### src/rtl/cplx_mult_pkg.sv
// Shared definitions for the complex-product front end.
//   W / PW   : operand width and product/result width (PW = 2*W)
//   CNT_W    : width of the shift-add iteration counters
//   state_t  : sequencer states
//   K_*      : partial product indices (ac, bd, ad, bc)
//   f_mag    : magnitude of a signed W-bit value as W-bit unsigned (-8 -> 8)
//   f_add_ovf: signed overflow of an addition given both addends and the sum
package cplx_mult_pkg;

    localparam int W     = 4;
    localparam int PW    = 8;
    localparam int CNT_W = 2;

    typedef enum logic [2:0] {
        IDLE    = 3'd0,
        MUL     = 3'd1,
        SGN     = 3'd2,
        COMB_RE = 3'd3,
        COMB_IM = 3'd4,
        DONE    = 3'd5
    } state_t;

    localparam logic [1:0] K_AC = 2'd0;
    localparam logic [1:0] K_BD = 2'd1;
    localparam logic [1:0] K_AD = 2'd2;
    localparam logic [1:0] K_BC = 2'd3;

    // Two's complement magnitude; the most negative value maps to its
    // unsigned magnitude (4'b1000) because the result is read as unsigned.
    function automatic logic [W-1:0] f_mag(input logic [W-1:0] v);
        logic [W-1:0] m;
        if (v[W-1]) begin
            m = ~v + {{(W-1){1'b0}}, 1'b1};
        end else begin
            m = v;
        end
        return m;
    endfunction

    // Overflow of x + y = s: operands agree in sign, sum does not.
    function automatic logic f_add_ovf(input logic [PW-1:0] x,
                                       input logic [PW-1:0] y,
                                       input logic [PW-1:0] s);
        return (x[PW-1] == y[PW-1]) && (s[PW-1] != x[PW-1]);
    endfunction

endpackage

### src/rtl/cplx_product_sequencer_mul.sv
// Sequential signed multiplier, reused for every partial product.
// A load (i_start) captures the operand magnitudes and the product sign.
// W cycles of radix-2 shift-add follow; in the next cycle o_done is high
// and o_p carries the sign-corrected product.
// Ports:
//   clk, rst_n : clock, synchronous active-low reset
//   i_start    : load new operands (may coincide with o_done)
//   i_x, i_y   : signed W-bit operands
//   o_done     : high for the sign-fix cycle; o_p valid then
//   o_p        : signed PW-bit product
module seq_mul_signed
    import cplx_mult_pkg::*;
(
    input  logic                 clk,
    input  logic                 rst_n,
    input  logic                 i_start,
    input  logic signed [W-1:0]  i_x,
    input  logic signed [W-1:0]  i_y,
    output logic                 o_done,
    output logic [PW-1:0]        o_p
);

    logic [PW-1:0]    r_mcand;
    logic [W-1:0]     r_mplier;
    logic [PW-1:0]    r_acc;
    logic             r_neg;
    logic [CNT_W-1:0] r_cnt;
    logic             r_busy;
    logic             r_done;

    // Operand load and shift-add iterations; r_done marks the sign-fix cycle.
    always_ff @(posedge clk) begin
        if (!rst_n) begin
            r_mcand  <= {PW{1'b0}};
            r_mplier <= {W{1'b0}};
            r_acc    <= {PW{1'b0}};
            r_neg    <= 1'b0;
            r_cnt    <= {CNT_W{1'b0}};
            r_busy   <= 1'b0;
            r_done   <= 1'b0;
        end else begin
            r_done <= 1'b0;
            if (i_start) begin
                r_mcand  <= {{(PW-W){1'b0}}, f_mag(i_x)};
                r_mplier <= f_mag(i_y);
                r_acc    <= {PW{1'b0}};
                r_neg    <= i_x[W-1] ^ i_y[W-1];
                r_cnt    <= {CNT_W{1'b0}};
                r_busy   <= 1'b1;
            end else if (r_busy) begin
                if (r_mplier[0]) begin
                    r_acc <= r_acc + r_mcand;
                end
                r_mcand  <= {r_mcand[PW-2:0], 1'b0};
                r_mplier <= {1'b0, r_mplier[W-1:1]};
                r_cnt    <= r_cnt + {{(CNT_W-1){1'b0}}, 1'b1};
                if (r_cnt == CNT_W'(W-1)) begin
                    r_busy <= 1'b0;
                    r_done <= 1'b1;
                end
            end
        end
    end

    assign o_done = r_done;
    // Sign fix: the magnitude product is negated when operand signs differ.
    assign o_p    = r_neg ? (~r_acc + {{(PW-1){1'b0}}, 1'b1}) : r_acc;

endmodule

### src/rtl/cplx_product_sequencer.sv
// Front end of the complex multiplier: (a_re + j a_im) * (b_re + j b_im).
// Forms ac, bd, ad, bc with one reused sequential multiplier, then drives
// the external adder/subtractor for re = ac - bd and im = ad + bc.
// Ports:
//   clk, rst_n           : clock, synchronous active-low reset
//   start                : request, sampled only in IDLE
//   a_re, a_im, b_re, b_im : signed W-bit operands, captured on accept
//   busy                 : operation in progress (cleared in the DONE cycle)
//   done                 : one-cycle pulse, results valid from this cycle
//   p_re, p_im, ovf      : results, held until the next operation writes them
//   as_a, as_b, as_sub   : adder/subtractor drive, zero outside combine cycles
//   as_res, as_co        : adder/subtractor result and carry (carry unused)
module cplx_product_sequencer
    import cplx_mult_pkg::*;
(
    input  logic                 clk,
    input  logic                 rst_n,
    input  logic                 start,
    input  logic signed [W-1:0]  a_re,
    input  logic signed [W-1:0]  a_im,
    input  logic signed [W-1:0]  b_re,
    input  logic signed [W-1:0]  b_im,
    output logic                 busy,
    output logic                 done,
    output logic [PW-1:0]        p_re,
    output logic [PW-1:0]        p_im,
    output logic                 ovf,
    output logic [PW-1:0]        as_a,
    output logic [PW-1:0]        as_b,
    output logic                 as_sub,
    input  logic [PW-1:0]        as_res,
    input  logic                 as_co
);

    state_t               r_state;
    logic [1:0]           r_k;
    logic [CNT_W-1:0]     r_cnt;
    logic signed [W-1:0]  r_a_re;
    logic signed [W-1:0]  r_a_im;
    logic signed [W-1:0]  r_b_re;
    logic signed [W-1:0]  r_b_im;
    logic [PW-1:0]        r_prod [0:3];
    logic                 r_busy;
    logic                 r_done;
    logic [PW-1:0]        r_p_re;
    logic [PW-1:0]        r_p_im;
    logic                 r_ovf;
    logic [PW-1:0]        r_as_a;
    logic [PW-1:0]        r_as_b;
    logic                 r_as_sub;

    logic                 w_mul_start;
    logic signed [W-1:0]  w_mul_x;
    logic signed [W-1:0]  w_mul_y;
    logic                 w_mul_done;
    logic [PW-1:0]        w_mul_p;
    logic                 w_unused_co;

    // The carry-out has no role in signed result formation.
    assign w_unused_co = as_co;

    // Multiplier load: product 0 straight from the ports on accept (same edge
    // as operand capture), products 1..3 from the operand registers in SGN.
    always_comb begin
        w_mul_start = 1'b0;
        w_mul_x     = {W{1'b0}};
        w_mul_y     = {W{1'b0}};
        case (r_state)
            IDLE: begin
                if (start) begin
                    w_mul_start = 1'b1;
                    w_mul_x     = a_re;
                    w_mul_y     = b_re;
                end else begin
                    w_mul_start = 1'b0;
                end
            end
            SGN: begin
                case (r_k)
                    K_AC: begin
                        w_mul_start = 1'b1;
                        w_mul_x     = r_a_im;
                        w_mul_y     = r_b_im;
                    end
                    K_BD: begin
                        w_mul_start = 1'b1;
                        w_mul_x     = r_a_re;
                        w_mul_y     = r_b_im;
                    end
                    K_AD: begin
                        w_mul_start = 1'b1;
                        w_mul_x     = r_a_im;
                        w_mul_y     = r_b_re;
                    end
                    default: begin
                        w_mul_start = 1'b0;
                    end
                endcase
            end
            default: begin
                w_mul_start = 1'b0;
            end
        endcase
    end

    seq_mul_signed u_mul (
        .clk     (clk),
        .rst_n   (rst_n),
        .i_start (w_mul_start),
        .i_x     (w_mul_x),
        .i_y     (w_mul_y),
        .o_done  (w_mul_done),
        .o_p     (w_mul_p)
    );

    // Sequencer FSM with registered outputs.
    always_ff @(posedge clk) begin
        if (!rst_n) begin
            r_state   <= IDLE;
            r_k       <= K_AC;
            r_cnt     <= {CNT_W{1'b0}};
            r_a_re    <= {W{1'b0}};
            r_a_im    <= {W{1'b0}};
            r_b_re    <= {W{1'b0}};
            r_b_im    <= {W{1'b0}};
            r_prod[0] <= {PW{1'b0}};
            r_prod[1] <= {PW{1'b0}};
            r_prod[2] <= {PW{1'b0}};
            r_prod[3] <= {PW{1'b0}};
            r_busy    <= 1'b0;
            r_done    <= 1'b0;
            r_p_re    <= {PW{1'b0}};
            r_p_im    <= {PW{1'b0}};
            r_ovf     <= 1'b0;
            r_as_a    <= {PW{1'b0}};
            r_as_b    <= {PW{1'b0}};
            r_as_sub  <= 1'b0;
        end else begin
            case (r_state)
                IDLE: begin
                    if (start) begin
                        r_a_re  <= a_re;
                        r_a_im  <= a_im;
                        r_b_re  <= b_re;
                        r_b_im  <= b_im;
                        r_k     <= K_AC;
                        r_cnt   <= {CNT_W{1'b0}};
                        r_busy  <= 1'b1;
                        r_state <= MUL;
                    end
                end
                MUL: begin
                    // W cycles, aligned with the multiplier's iterations.
                    if (r_cnt == CNT_W'(W-1)) begin
                        r_cnt   <= {CNT_W{1'b0}};
                        r_state <= SGN;
                    end else begin
                        r_cnt <= r_cnt + {{(CNT_W-1){1'b0}}, 1'b1};
                    end
                end
                SGN: begin
                    if (w_mul_done) begin
                        r_prod[r_k] <= w_mul_p;
                        if (r_k == K_BC) begin
                            // prod[K_BC] not needed until COMB_IM, so the
                            // first combine uses only stored products.
                            r_as_a   <= r_prod[K_AC];
                            r_as_b   <= r_prod[K_BD];
                            r_as_sub <= 1'b1;
                            r_state  <= COMB_RE;
                        end else begin
                            r_k     <= r_k + 2'd1;
                            r_state <= MUL;
                        end
                    end else begin
                        // Multiplier out of step: abandon rather than store junk.
                        r_busy  <= 1'b0;
                        r_state <= IDLE;
                    end
                end
                COMB_RE: begin
                    r_p_re   <= as_res;
                    r_as_a   <= r_prod[K_AD];
                    r_as_b   <= r_prod[K_BC];
                    r_as_sub <= 1'b0;
                    r_state  <= COMB_IM;
                end
                COMB_IM: begin
                    r_p_im   <= as_res;
                    r_ovf    <= f_add_ovf(r_prod[K_AD], r_prod[K_BC], as_res);
                    r_as_a   <= {PW{1'b0}};
                    r_as_b   <= {PW{1'b0}};
                    r_as_sub <= 1'b0;
                    r_busy   <= 1'b0;
                    r_done   <= 1'b1;
                    r_state  <= DONE;
                end
                DONE: begin
                    r_done  <= 1'b0;
                    r_state <= IDLE;
                end
                default: begin
                    r_busy   <= 1'b0;
                    r_done   <= 1'b0;
                    r_as_a   <= {PW{1'b0}};
                    r_as_b   <= {PW{1'b0}};
                    r_as_sub <= 1'b0;
                    r_state  <= IDLE;
                end
            endcase
        end
    end

    assign busy   = r_busy;
    assign done   = r_done;
    assign p_re   = r_p_re;
    assign p_im   = r_p_im;
    assign ovf    = r_ovf;
    assign as_a   = r_as_a;
    assign as_b   = r_as_b;
    assign as_sub = r_as_sub;

endmodule
### config.mk
export PLATFORM = ihp-sg13g2
export DESIGN_NAME = cplx_product_sequencer
export DESIGN_NICKNAME = d
export VERILOG_FILES = /design/src/rtl/cplx_mult_pkg.sv /design/src/rtl/cplx_product_sequencer_mul.sv /design/src/rtl/cplx_product_sequencer.sv
export SDC_FILE = /design/constraint.sdc
export NUM_CORES = 1
export LEC_CHECK = 0
export ABC_AREA = 1
export ABC_CLOCK_PERIOD_IN_PS = 4250
export BUFFER_PORTS_ARGS = -buffer_cell sg13g2_buf_2
export CAP_MARGIN = 20
export CORE_MARGIN = 24
export CORE_UTILIZATION = 60
export CTS_BUF_LIST = sg13g2_buf_8
export DETAILED_ROUTE_END_ITERATION = 6
export PLACE_DENSITY = 0.84
export SLEW_MARGIN = 20
export SYNTH_ARGS = -nofsm -noshare
export SYNTH_HDL_FRONTEND = slang
export SYNTH_HIERARCHICAL = 1
export SYNTH_SLANG_ARGS = --single-unit
### constraint.sdc
create_clock -name clk -period 4.25 [get_ports clk]
set_clock_uncertainty 0.15 [all_clocks]
set_input_delay 0.85 -clock clk [delete_from_list [all_inputs] [get_ports clk]]
set_output_delay 0.85 -clock clk [all_outputs]
set_load 0.03 [all_outputs]
* Word-level counts from Yosys, hierarchy flattened
Memories as Yosys holds them, arrays and structs flattened.
Index checks and enable logic that the tools add are counted.
** Cells by class
- Multiplexer cells :: 52
- Reduce and logical (&&, ||, !) cells :: 22
- Add/subtract/negate cells :: 7
- Eq/ne operators :: 18
- Bitwise gates (word level) :: 8
** Operators by type and width (count)
- 8-bit two-way mux :: 6
- 8-bit case mux with 3 select lines :: 2
- 4-bit two-way mux :: 8
- 4-bit case mux with 2 select lines :: 4
- 1-bit two-way mux :: 16
- 3-bit case mux with 5 select lines :: 1
- 2-bit two-way mux :: 6
- 3-bit OR reduction :: 4
- 2-bit != test, second input constant :: 5
- 3-bit two-way mux :: 3
- 4-bit by 1-bit adder with 4-bit output, second input constant :: 2
- 8-bit by 1-bit adder with 8-bit output, second input constant :: 1
- 8-bit adder :: 1
- 2-bit == test, second input constant :: 4
- 4-bit NOT :: 2
- 8-bit NOT :: 1
- 2-bit case mux with 2 select lines :: 2
- 2-bit AND reduction :: 4
- 8-bit OR reduction :: 1
- 2-bit by 1-bit adder with 2-bit output, second input constant :: 3
- 3-bit by 2-bit == test with 1-bit output, second input constant :: 2
- 3-bit == test, second input constant :: 2
- 1-bit case mux with 2 select lines :: 3
- 3-bit AND reduction :: 2
- 15 further kinds :: 22
** Storage, ports and cells
- Memories :: 1
- Output and inout bits :: 36
- Register bits :: 84
- Word-level logic and storage cells :: 131
- Bits in writable memories :: 32
** Memory list
- r_prod :: words 4, bits a word 8, read ports 4, clocked after memory_dff 0, write ports 4, line cplx_product_sequencer.sv:42 : logic [PW-1:0] r_prod [0:3];

* Longest topological paths before layout
Gate-level depths: netlist of the first run.
- Depth in word-level cells :: 8
- Mapped depth :: 15
- Gate-level depth less buffers :: 15

* By module
The synthesis of the first run kept the hierarchy.
** By module, submodules not included
- cplx_product_sequencer :: area each 7561.7 um2, seq. area each 4458.0 um2, times used 1, cells each 467
- seq_mul_signed :: area each 2686.9 um2, seq. area each 1224.7 um2, times used 1, cells each 184

* Worst setup path after synthesis of the first run
OpenSTA, ideal clock, no wires.
- Path kind :: input to register
- From :: in start
- To :: reg u_mul.r_mcand[2]
- Setup time :: 0.126 ns
- Path buffers :: 1
- Cell stages on the path :: 9
- Slack :: 2.260 ns
- Arrival :: 1.714 ns
- Cell sequence :: nand3_1 -> buf_1 -> inv_1 -> nand2_1 -> nand3_1 -> o21ai_1 -> xnor2_1 -> o21ai_1 -> a21oi_1
** Between the ends
- Cells in the longest elaborated chain, start to end :: 6
** Ends and longest elaborated chain
- start: declaration :: line cplx_product_sequencer.sv:18 : input logic start,
- 4-bit two-way mux :: line cplx_product_sequencer.sv:70 : if (start) begin
- 4-bit case mux with 2 select lines :: line cplx_product_sequencer.sv:68 : case (r_state)
- net w_mul_x[0] :: line cplx_product_sequencer.sv:53 : logic signed [W-1:0] w_mul_x;
- 4-bit NOT :: line cplx_mult_pkg.sv:33 : m = ~v + {{(W-1){1'b0}}, 1'b1};
- 4-bit by 1-bit adder with 4-bit output :: line cplx_mult_pkg.sv:33
- 4-bit two-way mux :: line cplx_mult_pkg.sv:32 : if (v[W-1]) begin
- 4-bit two-way mux :: line cplx_product_sequencer_mul.sv:43 : if (i_start) begin
- end signal: assignment :: line cplx_product_sequencer_mul.sv:34 : r_mcand <= {PW{1'b0}};
- end signal: assignment :: line cplx_product_sequencer_mul.sv:44 : r_mcand <= {{(PW-W){1'b0}}, f_mag(i_x)};
- end signal: assignment :: line cplx_product_sequencer_mul.sv:54 : r_mcand <= {r_mcand[PW-2:0], 1'b0};
- end: declaration :: line cplx_product_sequencer_mul.sv:23 : logic [PW-1:0] r_mcand;
The timed path passes the listed nets, and every way through them passes these cells.
A chain may end at the register's enable or synchronous reset.

* Final worst setup path of the first run
Same ends and word-level chain as after synthesis.

==> results of run 1 <==
[kinds of logic (layout without fill, tap and decap cells)]
logic type      count (synthesis)  in the layout  synth area share (%)
xor+xnor                       19             19                 2.691
buf+inv                        84            218                 5.099
simple gates                  260            260                 20.78
compound gates                170            170                 15.84
other cells                     2            116                0.1416
flops                         116            116                 55.45
[area by class of cell]
type                       count  area [um^2]
sequential                   116         5683
clock inverter                12        65.32
timing repair buffer          97        816.5
clock buffer                  49         1156
inverter                      60        328.4
multi-input combinational    449         4030
fill                         660         3366
tie                          116        841.9
[power by group through the flow]
stage / clock (uW) / combinational (uW) / sequential [uW]
2_1_floorplan: 0 / 129 / 1590
3_3_place_gp: 0 / 195 / 1580
3_5_place_dp: 0 / 203 / 1580
4_1_cts: 1250 / 206 / 1570
5_1_grt: 1310 / 234 / 1570
6_report: 1240 / 209 / 1570
[flip-flops by register name (all words and copies together), names as in the netlist, 8 cells and up]
name	count
as_b	8
u_mul/r_mcand	8
p_im	8
as_a	8
p_re	8
r_prod	32
u_mul/r_acc	8
[worst paths after layout]
check	end	start	slack, ns
worst max-delay path	u_mul/r_mcand[2]	start	2.12
worst min-delay path	r_prod[0][6]	r_prod[0][6]	0.14
worst max register to register	u_mul/r_mcand[2]	r_state[1]	2.31
worst min register to register	r_prod[0][6]	r_prod[0][6]	0.14
[worst max-delay path, cell delays in order]
cell     delay (ns)
buf_2          0.06
nand3_1        0.29
inv_1          0.16
buf_1          0.19
nand2_1        0.10
nand3_1        0.12
o21ai_1        0.10
xnor2_1        0.11
o21ai_1        0.09
a21oi_1        0.07
[metrics by stage]
stage / instances / hold slack [ns]
4_1_cts: 899 / 0.1406
5_1_grt: 899 / 0.1497
3_5_place_dp: 838 / 0.1334
3_3_place_gp: 838 / 0.1285
2_1_floorplan: 765 / 0.1159
6_report: 899 / 0.1406
[layer usage]
| layer | vias up | routed length (um) | share of wire, % | global-route usage [%] |
|---|---|---|---|---|
| Metal5 | - | 10 | 0.052 | 0 |
| Metal4 | 4 | 599 | 3.1 | 0.04268 |
| Metal3 | 130 | 7750 | 40 | 11.99 |
| Metal2 | 2245 | 10990 | 57 | 22.96 |
| Metal1 | 2627 | - | - | - |
[layout by cell type, fill, tap and decap left out, types with 2 or more instances in the layout]
| cell | Yosys | routed |
|---|---|---|
| a21oi_1 | 60 | 60 |
| a21oi_2 | 4 | 4 |
| a221oi_1 | 2 | 2 |
| a22oi_1 | 25 | 25 |
| buf_1 | 21 | 35 |
| buf_2 | 2 | 62 |
| buf_8 | 1 | 49 |
| dfrbpq_1 | 116 | 116 |
| inv_1 | 59 | 71 |
| nand2_1 | 139 | 139 |
| nand2_2 | 17 | 17 |
| nand2b_1 | 17 | 17 |
| nand3_1 | 27 | 27 |
| nand3b_1 | 2 | 2 |
| nor2_1 | 18 | 18 |
| nor2_2 | 2 | 2 |
| nor2b_1 | 21 | 21 |
| nor3_1 | 12 | 12 |
| o21ai_1 | 78 | 78 |
| tiehi | 2 | 116 |
| xnor2_1 | 13 | 13 |
| xor2_1 | 6 | 6 |
==> flow_metrics.env, run 1 <==
export IMPL_die_height_um=178.7
export IMPL_leakage_uw=0.2953
export IMPL_drt_wl_total_um=19350
export IMPL_dpl_worst_slack_ns=1.825
export IMPL_drive_gt1_share_pct=15.24
export IMPL_final_area_um2=12920
export IMPL_yosysMostFrequentCell="nand2_1"
export IMPL_tns_ns=0
export IMPL_synth_yosys_seq_area_share_pct=55.45
export IMPL_synth_common_cells="nand2_1 (139), dfrbpq_1 (116), o21ai_1 (78)"
export IMPL_numPortBuffers=62
export IMPL_ys_flop_type="dfrbpq_1"
export IMPL_cts_sinks=116
export IMPL_final_setup_worst_slack_ns=2.123
export IMPL_cts_buffers=49
export IMPL_pwr_share_clk_pct=41.1
export IMPL_place_area_um2=11700
export IMPL_drv_fanout=1
export IMPL_fmax_mhz=470.1
export IMPL_tightest_slew_ns=0.3636
export IMPL_holdPathStages=2
export IMPL_finalCriticalPeriod_ns=2.127
export IMPL_yosys_cell_types_count=29
export IMPL_arrival_ns=2.15
export IMPL_synthesis_area_um2=10250
export IMPL_powerDensity_nw_per_um2=233.7
export IMPL_internal_power_uw=2466
export IMPL_cts_tree="done"
export IMPL_ir_drop_mv=4.461
export IMPL_drc=0
export IMPL_synth_top_area_cell="dfrbpq_1"
export IMPL_wl_per_cell_um=21.53
export IMPL_vias=5006
export IMPL_ant_nets=0
export IMPL_syn_inst=651
export IMPL_crit_path_start_kind="input pin"
export IMPL_dieArea_um2=31930
export IMPL_ctsResizeCount=0
export IMPL_drt_iter0_markers=296
export IMPL_finalPower_uw=3020
export IMPL_final_util_pct=79.33
export IMPL_grt_setup_unrepaired="false"
export IMPL_fp_row_count=33
export IMPL_avgSynthCellArea_um2=15.74
export IMPL_slew_headroom_pct=85.50
export IMPL_crit_fanout=8
export IMPL_overflow=0
export IMPL_synth_top_area_share_pct=55.45
export IMPL_antenna_cells=0
export IMPL_slew_viol_final=0
export IMPL_chipWidth_um=178.7
export IMPL_postCtsSetupRepairBufs=0
export IMPL_antenna_found_initial=0
export IMPL_synthTopCellsByArea="dfrbpq_1 (55%), nand2_1 (9.8%), o21ai_1 (6.9%)"
export IMPL_end_kind="flop"
export IMPL_required_ns=4.27
export IMPL_pin_count=64
export IMPL_core_um2=16290
export IMPL_grt_max_degree=17
export IMPL_grt_pass1_wl_um=31720
export IMPL_ff2ff_path_depth=10
export IMPL_swShare_pct=18.33
export IMPL_cts_path_max_buffers=3
export IMPL_start_util_pct=62.93
export IMPL_nets=917
export IMPL_track_usage_pct=8.428
export IMPL_clk_pin_slew_worst_paths_ns=0.03
export IMPL_outcome="finished, violations left"
export IMPL_via_per_inst=5.568
export IMPL_cts_root_buffer="buf_8"
export IMPL_finalHoldViolCount=0
export IMPL_cts_max_level=5
export IMPL_pwr_share_seq_pct=51.9
export IMPL_synthToLayoutAreaGrowth_pct=26.06
export IMPL_drv_cap=0
export IMPL_pwr_share_comb_pct=6.9
export IMPL_first_global_vias=5059
export IMPL_crit_type="in -> reg"
export IMPL_nWellTaps=0
export IMPL_yosys_warnings=4
export IMPL_place_hpwl_um=14280
export IMPL_setup_viol=0
export IMPL_clk_latency_ns=0.29
export IMPL_first_pass_iters=5
export IMPL_cts_hold_buf=0
export IMPL_worstHoldPathType="reg -> reg"
export IMPL_violations="fanout limit"
export IMPL_gp_congestion=0.4820
export IMPL_fin_crit_sh_pct=50.05
export IMPL_ys_ff_latch=116
export IMPL_switchingPower_uw=553.6
Power figures use the tool's default switching activity.
==> run 2, diff against run 1 <==
--- a/config.mk
+++ b/config.mk
@@ -6,14 +6,14 @@
 export NUM_CORES = 1
 export LEC_CHECK = 0
 export ABC_AREA = 1
-export ABC_CLOCK_PERIOD_IN_PS = 4250
+export ABC_CLOCK_PERIOD_IN_PS = 1900
 export BUFFER_PORTS_ARGS = -buffer_cell sg13g2_buf_2
 export CAP_MARGIN = 20
 export CORE_MARGIN = 24
-export CORE_UTILIZATION = 60
+export CORE_UTILIZATION = 54
 export CTS_BUF_LIST = sg13g2_buf_8
 export DETAILED_ROUTE_END_ITERATION = 6
-export PLACE_DENSITY = 0.84
+export PLACE_DENSITY = 0.8
 export SLEW_MARGIN = 20
 export SYNTH_ARGS = -nofsm -noshare
 export SYNTH_HDL_FRONTEND = slang
==> constraint.sdc (replaced) <==
create_clock -name clk -period 1.9 [get_ports clk]
set_clock_uncertainty 0.15 [all_clocks]
set_input_delay 0.38 -clock clk [delete_from_list [all_inputs] [get_ports clk]]
set_output_delay 0.38 -clock clk [all_outputs]
set_load 0.03 [all_outputs]
==> run 2 against run 1 <==
The flow still finishes with violations (fanout limit). Sequential share of layout area shrank 0.14 points. Sequential power up 120%. Combinational power grew 120%. First-iteration DRC count decreased by 31%. Final area increased by 0.32%. Worst hold slack worse by 0.0091 ns. Wire length fell by 3.1%. Total power is 120% higher. Highest routed layer unchanged.
==> flow_metrics.env, run 2 (synthesized netlist as in run 1, its figures left out) <==
export IMPL_tns_ns=0
export IMPL_start_util_pct=56.24
export IMPL_drc=0
export IMPL_drt_iter0_markers=204
export IMPL_cts_path_max_buffers=3
export IMPL_antenna_cells=0
export IMPL_grt_max_degree=17
export IMPL_cts_tree="done"
export IMPL_cts_sinks=116
export IMPL_cts_buffers=49
export IMPL_wl_metal2_um=10420
export IMPL_crit_type="reg -> reg"
export IMPL_grt_setup_unrepaired="false"
export IMPL_layout_common_cells="nand2_1 (139), dfrbpq_1 (116), tiehi (116)"
export IMPL_grt_pass1_wl_um=30870
export IMPL_worstHoldPathType="in -> reg"
export IMPL_grt_most_used_layer="Metal2"
export IMPL_grtUsagemetal3_pct=11.28
export IMPL_cts_max_level=5
export IMPL_required_ns=1.92
export IMPL_finalHoldViolCount=0
export IMPL_cts_hold_buf=0
export IMPL_dr_wl_metal4_um=476
export IMPL_dieArea_um2=34510
export IMPL_pin_count=64
export IMPL_first_pass_iters=4
export IMPL_track_usage_pct=7.633
export IMPL_outcome="finished, violations left"
export IMPL_slew_viol_final=0
export IMPL_metal3WireLength_um=7842
export IMPL_finalCriticalPeriod_ns=1.671
export IMPL_placedCellCount=843
export IMPL_ant_nets=0
export IMPL_via_per_inst=5.335
export IMPL_end_kind="flop"
export IMPL_fmax_mhz=598.6
export IMPL_cts_root_buffer="buf_8"
export IMPL_arrival_ns=1.69
export IMPL_slew_headroom_pct=85.64
export IMPL_synthToLayoutAreaGrowth_pct=26.47
export IMPL_clk_pin_slew_worst_paths_ns=0.03
export IMPL_crit_path_start_kind="flop"
export IMPL_tightest_slew_ns=0.3601
export IMPL_crit_fanout=7
export IMPL_ff2ff_path_depth=10
export IMPL_drive_gt1_share_pct=15.49
export IMPL_ctsResizeCount=0
export IMPL_leakage_uw=0.4029
export IMPL_register_area_um2=5683
export IMPL_numPortBuffers=62
export IMPL_place_hpwl_um=14520
export IMPL_violations="fanout limit"
export IMPL_powerDensity_nw_per_um2=519.3
export IMPL_multi_input_area_um2=4030
export IMPL_largest_reg_flops=32
export IMPL_top_register="r_prod"
export IMPL_fin_crit_sh_pct=87.92
export IMPL_antenna_found_initial=0
export IMPL_core_um2=18230
export IMPL_nets=922
export IMPL_drv_fanout=1
export IMPL_vias=4823
export IMPL_drt_wl_total_um=18760
export IMPL_clk_latency_ns=0.29
export IMPL_die_height_um=185.8
export IMPL_gp_congestion=0.4968
export IMPL_chipWidth_um=185.8
export IMPL_use_metal4_pct=0
export IMPL_wl_per_cell_um=20.75
export IMPL_mostFrequentLayoutCell="nand2_1"
export IMPL_fp_row_count=35
export IMPL_ir_drop_mv=12.77
export IMPL_overflow=0
export IMPL_setup_viol=0
export IMPL_holdPathStages=3
export IMPL_drv_cap=0
export IMPL_final_cells=904
export IMPL_nWellTaps=0
export IMPL_first_global_vias=4959
export IMPL_fillers=875
export IMPL_use_metal2_pct=20.28
export IMPL_postCtsSetupRepairBufs=0
-- run 2: changes by cell type in the layout (fill, tap and decap cells not counted) --
cell   change
buf_1      +2
buf_2      +3
-- run 2: through the flow --
stage          cell area [um^2]  hold WS (ns)  total power (uW)  worst slack, ns  util (%)
4_1_cts                   12960        0.1113              6767           0.2632     71.12
3_5_place_dp              11740        0.1310              3990           0.2127     64.42
6_report                  12960        0.1315              6731           0.2295     71.12
5_1_grt                   12960        0.1140              6980          0.08957     71.12
3_3_place_gp              11740        0.1289              3969           0.2232     64.42
2_1_floorplan             11080        0.1159              3842           0.3796         -
-- run 2: final cells by class --
class,instances,area share (%)
multi-input combinational,449,31.09
timing repair buffer,102,6.621
tie,116,6.495
clock buffer,49,8.917
clock inverter,12,0.5039
sequential,116,43.84
inverter,60,2.534
-- run 2: per-layer routing --
metal / up-vias / share of wire [%]
Metal3: 85 / 42
Metal1: 2639 / -
Metal4: 2 / 2.5
Metal2: 2097 / 56
Metal5: - / 0.096
-- run 2: path summary, 6_finish.rpt --
path         startpoint          endpoint  slack, ns
max          r_state[2]  u_mul/r_mcand[2]       0.23
min           as_res[0]           p_im[0]       0.13
max reg2reg  r_state[2]  u_mul/r_mcand[2]       0.23
min reg2reg   r_a_im[1]         r_a_im[1]       0.14
-- run 2: worst max-delay path, stage by stage (launching register included) --
cell and delay (ns):
dfrbpq_1 0.24, nor2_1 0.14, nand3_1 0.17, inv_1 0.16, buf_1 0.13, nand2_1 0.08, nand3_1 0.11, o21ai_1 0.09
xnor2_1 0.11, o21ai_1 0.09, a21oi_1 0.07
-- run 2: report_power, final --
part           internal, uW  switching [uW]
clock                  1900             859
combinational           161             303
sequential             3460            49.7
total                  5520            1210
==> run 3, diff against run 2 <==
--- a/config.mk
+++ b/config.mk
@@ -5,7 +5,6 @@
 export SDC_FILE = /design/constraint.sdc
 export NUM_CORES = 1
 export LEC_CHECK = 0
-export ABC_AREA = 1
 export ABC_CLOCK_PERIOD_IN_PS = 1900
 export BUFFER_PORTS_ARGS = -buffer_cell sg13g2_buf_2
 export CAP_MARGIN = 20
@@ -13,7 +12,7 @@
 export CORE_UTILIZATION = 54
 export CTS_BUF_LIST = sg13g2_buf_8
 export DETAILED_ROUTE_END_ITERATION = 6
-export PLACE_DENSITY = 0.8
+export PLACE_DENSITY = 0.79
 export SLEW_MARGIN = 20
 export SYNTH_ARGS = -nofsm -noshare
 export SYNTH_HDL_FRONTEND = slang
==> run 3 against run 2 <==
The flow still finishes with violations (fanout limit). First-iteration DRC count grew 22%. Total power shrank 5.5%. Clock power about the same.
==> flow_metrics.env, run 3 <==
export IMPL_outcome="finished, violations left"
export IMPL_violations="fanout limit"
export IMPL_first_pass_iters=4
export IMPL_largest_reg_flops=32
export IMPL_crit_type="reg -> reg"
export IMPL_cts_sinks=116
export IMPL_grt_max_degree=17
export IMPL_final_area_um2=13310
export IMPL_chipWidth_um=190.5
export IMPL_ys_ff_latch=116
export IMPL_place_hpwl_um=14360
export IMPL_wl_per_cell_um=21.41
export IMPL_drv_fanout=1
export IMPL_cts_path_max_buffers=3
export IMPL_finalCriticalPeriod_ns=1.685
export IMPL_yosys_warnings=4
export IMPL_dpl_worst_slack_ns=0.2020
export IMPL_layout_common_cells="dfrbpq_1 (116), tiehi (116), nand2_1 (102)"
export IMPL_setup_viol=0
export IMPL_pin_count=64
export IMPL_drt_iter0_markers=248
export IMPL_numPortBuffers=62
export IMPL_synth_common_cells="dfrbpq_1 (116), nand2_1 (102), o21ai_1 (74)"
export IMPL_antenna_cells=0
export IMPL_slew_headroom_pct=85.45
export IMPL_synthesis_area_um2=10960
export IMPL_crit_fanout=8
export IMPL_core_um2=19870
export IMPL_synth_top_area_share_pct=51.85
export IMPL_use_metal2_pct=19.86
export IMPL_nWellTaps=0
export IMPL_place_area_um2=12090
export IMPL_grt_most_used_layer="Metal2"
export IMPL_slew_viol_final=0
export IMPL_nets=911
export IMPL_drc=0
export IMPL_ctsResizeCount=0
export IMPL_grt_setup_unrepaired="false"
export IMPL_fmax_mhz=593.6
export IMPL_dieArea_um2=36280
export IMPL_clk_pin_slew_worst_paths_ns=0.03
export IMPL_drt_wl_total_um=19120
export IMPL_top_register="r_prod"
export IMPL_grt_pass1_wl_um=31490
export IMPL_cts_hold_buf=0
export IMPL_final_setup_worst_slack_ns=0.2154
export IMPL_fin_crit_sh_pct=88.66
export IMPL_first_global_vias=5014
export IMPL_wl_metal2_um=10790
export IMPL_ant_nets=0
export IMPL_postCtsSetupRepairBufs=0
export IMPL_avgSynthCellArea_um2=17.15
export IMPL_arrival_ns=1.71
export IMPL_fp_row_count=37
export IMPL_synth_top_area_cell="dfrbpq_1"
export IMPL_yosys_cell_types_count=36
export IMPL_synth_yosys_seq_area_share_pct=51.85
export IMPL_required_ns=1.92
export IMPL_cts_buffers=49
export IMPL_cts_max_level=5
export IMPL_rrSetupSlack_ns=0.22
export IMPL_syn_inst=639
export IMPL_leakage_uw=0.4853
export IMPL_synthToLayoutAreaGrowth_pct=21.47
export IMPL_synthTopCellsByArea="dfrbpq_1 (52%), nand2_1 (6.8%), o21ai_1 (6.1%)"
export IMPL_worstHoldPathType="in -> reg"
export IMPL_drive_gt1_share_pct=16.24
export IMPL_ys_flop_type="dfrbpq_1"
export IMPL_antenna_found_initial=0
export IMPL_use_metal4_pct=0.1354
export IMPL_metal3WireLength_um=7619
export IMPL_vias=4996
export IMPL_cts_root_buffer="buf_8"
export IMPL_ir_drop_mv=9.602
export IMPL_finalHoldViolCount=0
export IMPL_dr_wl_metal4_um=678
export IMPL_via_per_inst=5.595
export IMPL_die_height_um=190.5
export IMPL_crit_path_start_kind="flop"
export IMPL_cts_tree="done"
export IMPL_grtUsagemetal3_pct=10.43
export IMPL_powerDensity_nw_per_um2=477.5
export IMPL_tns_ns=0
export IMPL_track_usage_pct=7.330
export IMPL_tightest_slew_ns=0.3649
export IMPL_clk_latency_ns=0.29
export IMPL_end_kind="flop"
export IMPL_gp_congestion=0.5181
export IMPL_yosysMostFrequentCell="dfrbpq_1"
export IMPL_drv_cap=0
export IMPL_overflow=0
export IMPL_start_util_pct=55.16
==> run 3: cell count changes in the layout (fill, tap and decap cells not counted), sizes merged, moves of 9 or more <==
cell	previous run	this run
nand3	27	65
and2	1	16
a22oi	25	10
nand2	156	114
mux2	0	20
buf	151	173
nand2b	17	8
nor2b	22	13
inv	72	23
==> run 3: report_power, final <==
part | switching (uW) | total, uW | internal [uW]
registers | 19.8 | 3380 | 3360
logic | 136 | 221 | 84.9
clock network | 858 | 2760 | 1900
==> run 3: stage by stage <==
stage               cells  total power, uW  hold slack (ns)  utilization (%)
finish                893             6358           0.1006            67.00
global route          893             6536          0.07114            67.00
CTS                   893             6376          0.08469            67.00
detailed placement    832             3618           0.1309            60.86
global placement      832             3611           0.1261            60.86
floorplan             753             3573           0.1161                -
==> run 3: final timing paths <==
kind | from | endpoint | cells after the start
hold reg to reg | as_b[6] | as_b[6] | 2
setup reg to reg | r_state[1] | u_mul/r_mcand[3] | 9
hold / removal | b_im[3] | r_b_im[3] | 3
setup / recovery | r_state[1] | u_mul/r_mcand[3] | 9
==> run 3: cell families after synthesis <==
logic type,share of synthesized area [%]
flops,51.85
other cells,0.1324
simple gates,21.21
buf+inv,7.118
xor+xnor,3.178
compound gates,13.21
mux,3.311
==> run 3: per-layer routing <==
metal,share of wire (%),vias up
Metal1,-,2661
Metal5,0.20,-
Metal3,40,107
Metal4,3.5,2
Metal2,56,2226
==> run 3: worst max-delay path: stages, from the launching register on <==
cell and delay (ns):
dfrbpq_1 0.22, buf_1 0.17, nor2b_2 0.21, and3_1 0.23, nand2_1 0.08, nand3_1 0.11, nand2_1 0.07, or4_1 0.17
o21ai_1 0.05, and2_1 0.10
==> run 3: final cells by class <==
class	instances	area (um^2)
tie cells	116	841.9
multi-input cells	465	4483
clock buffers	49	1156
repair buffers	124	1023
inverters	11	61.69
fillers	968	6557
flip-flops and latches	116	5683
clock inverters	12	65.32
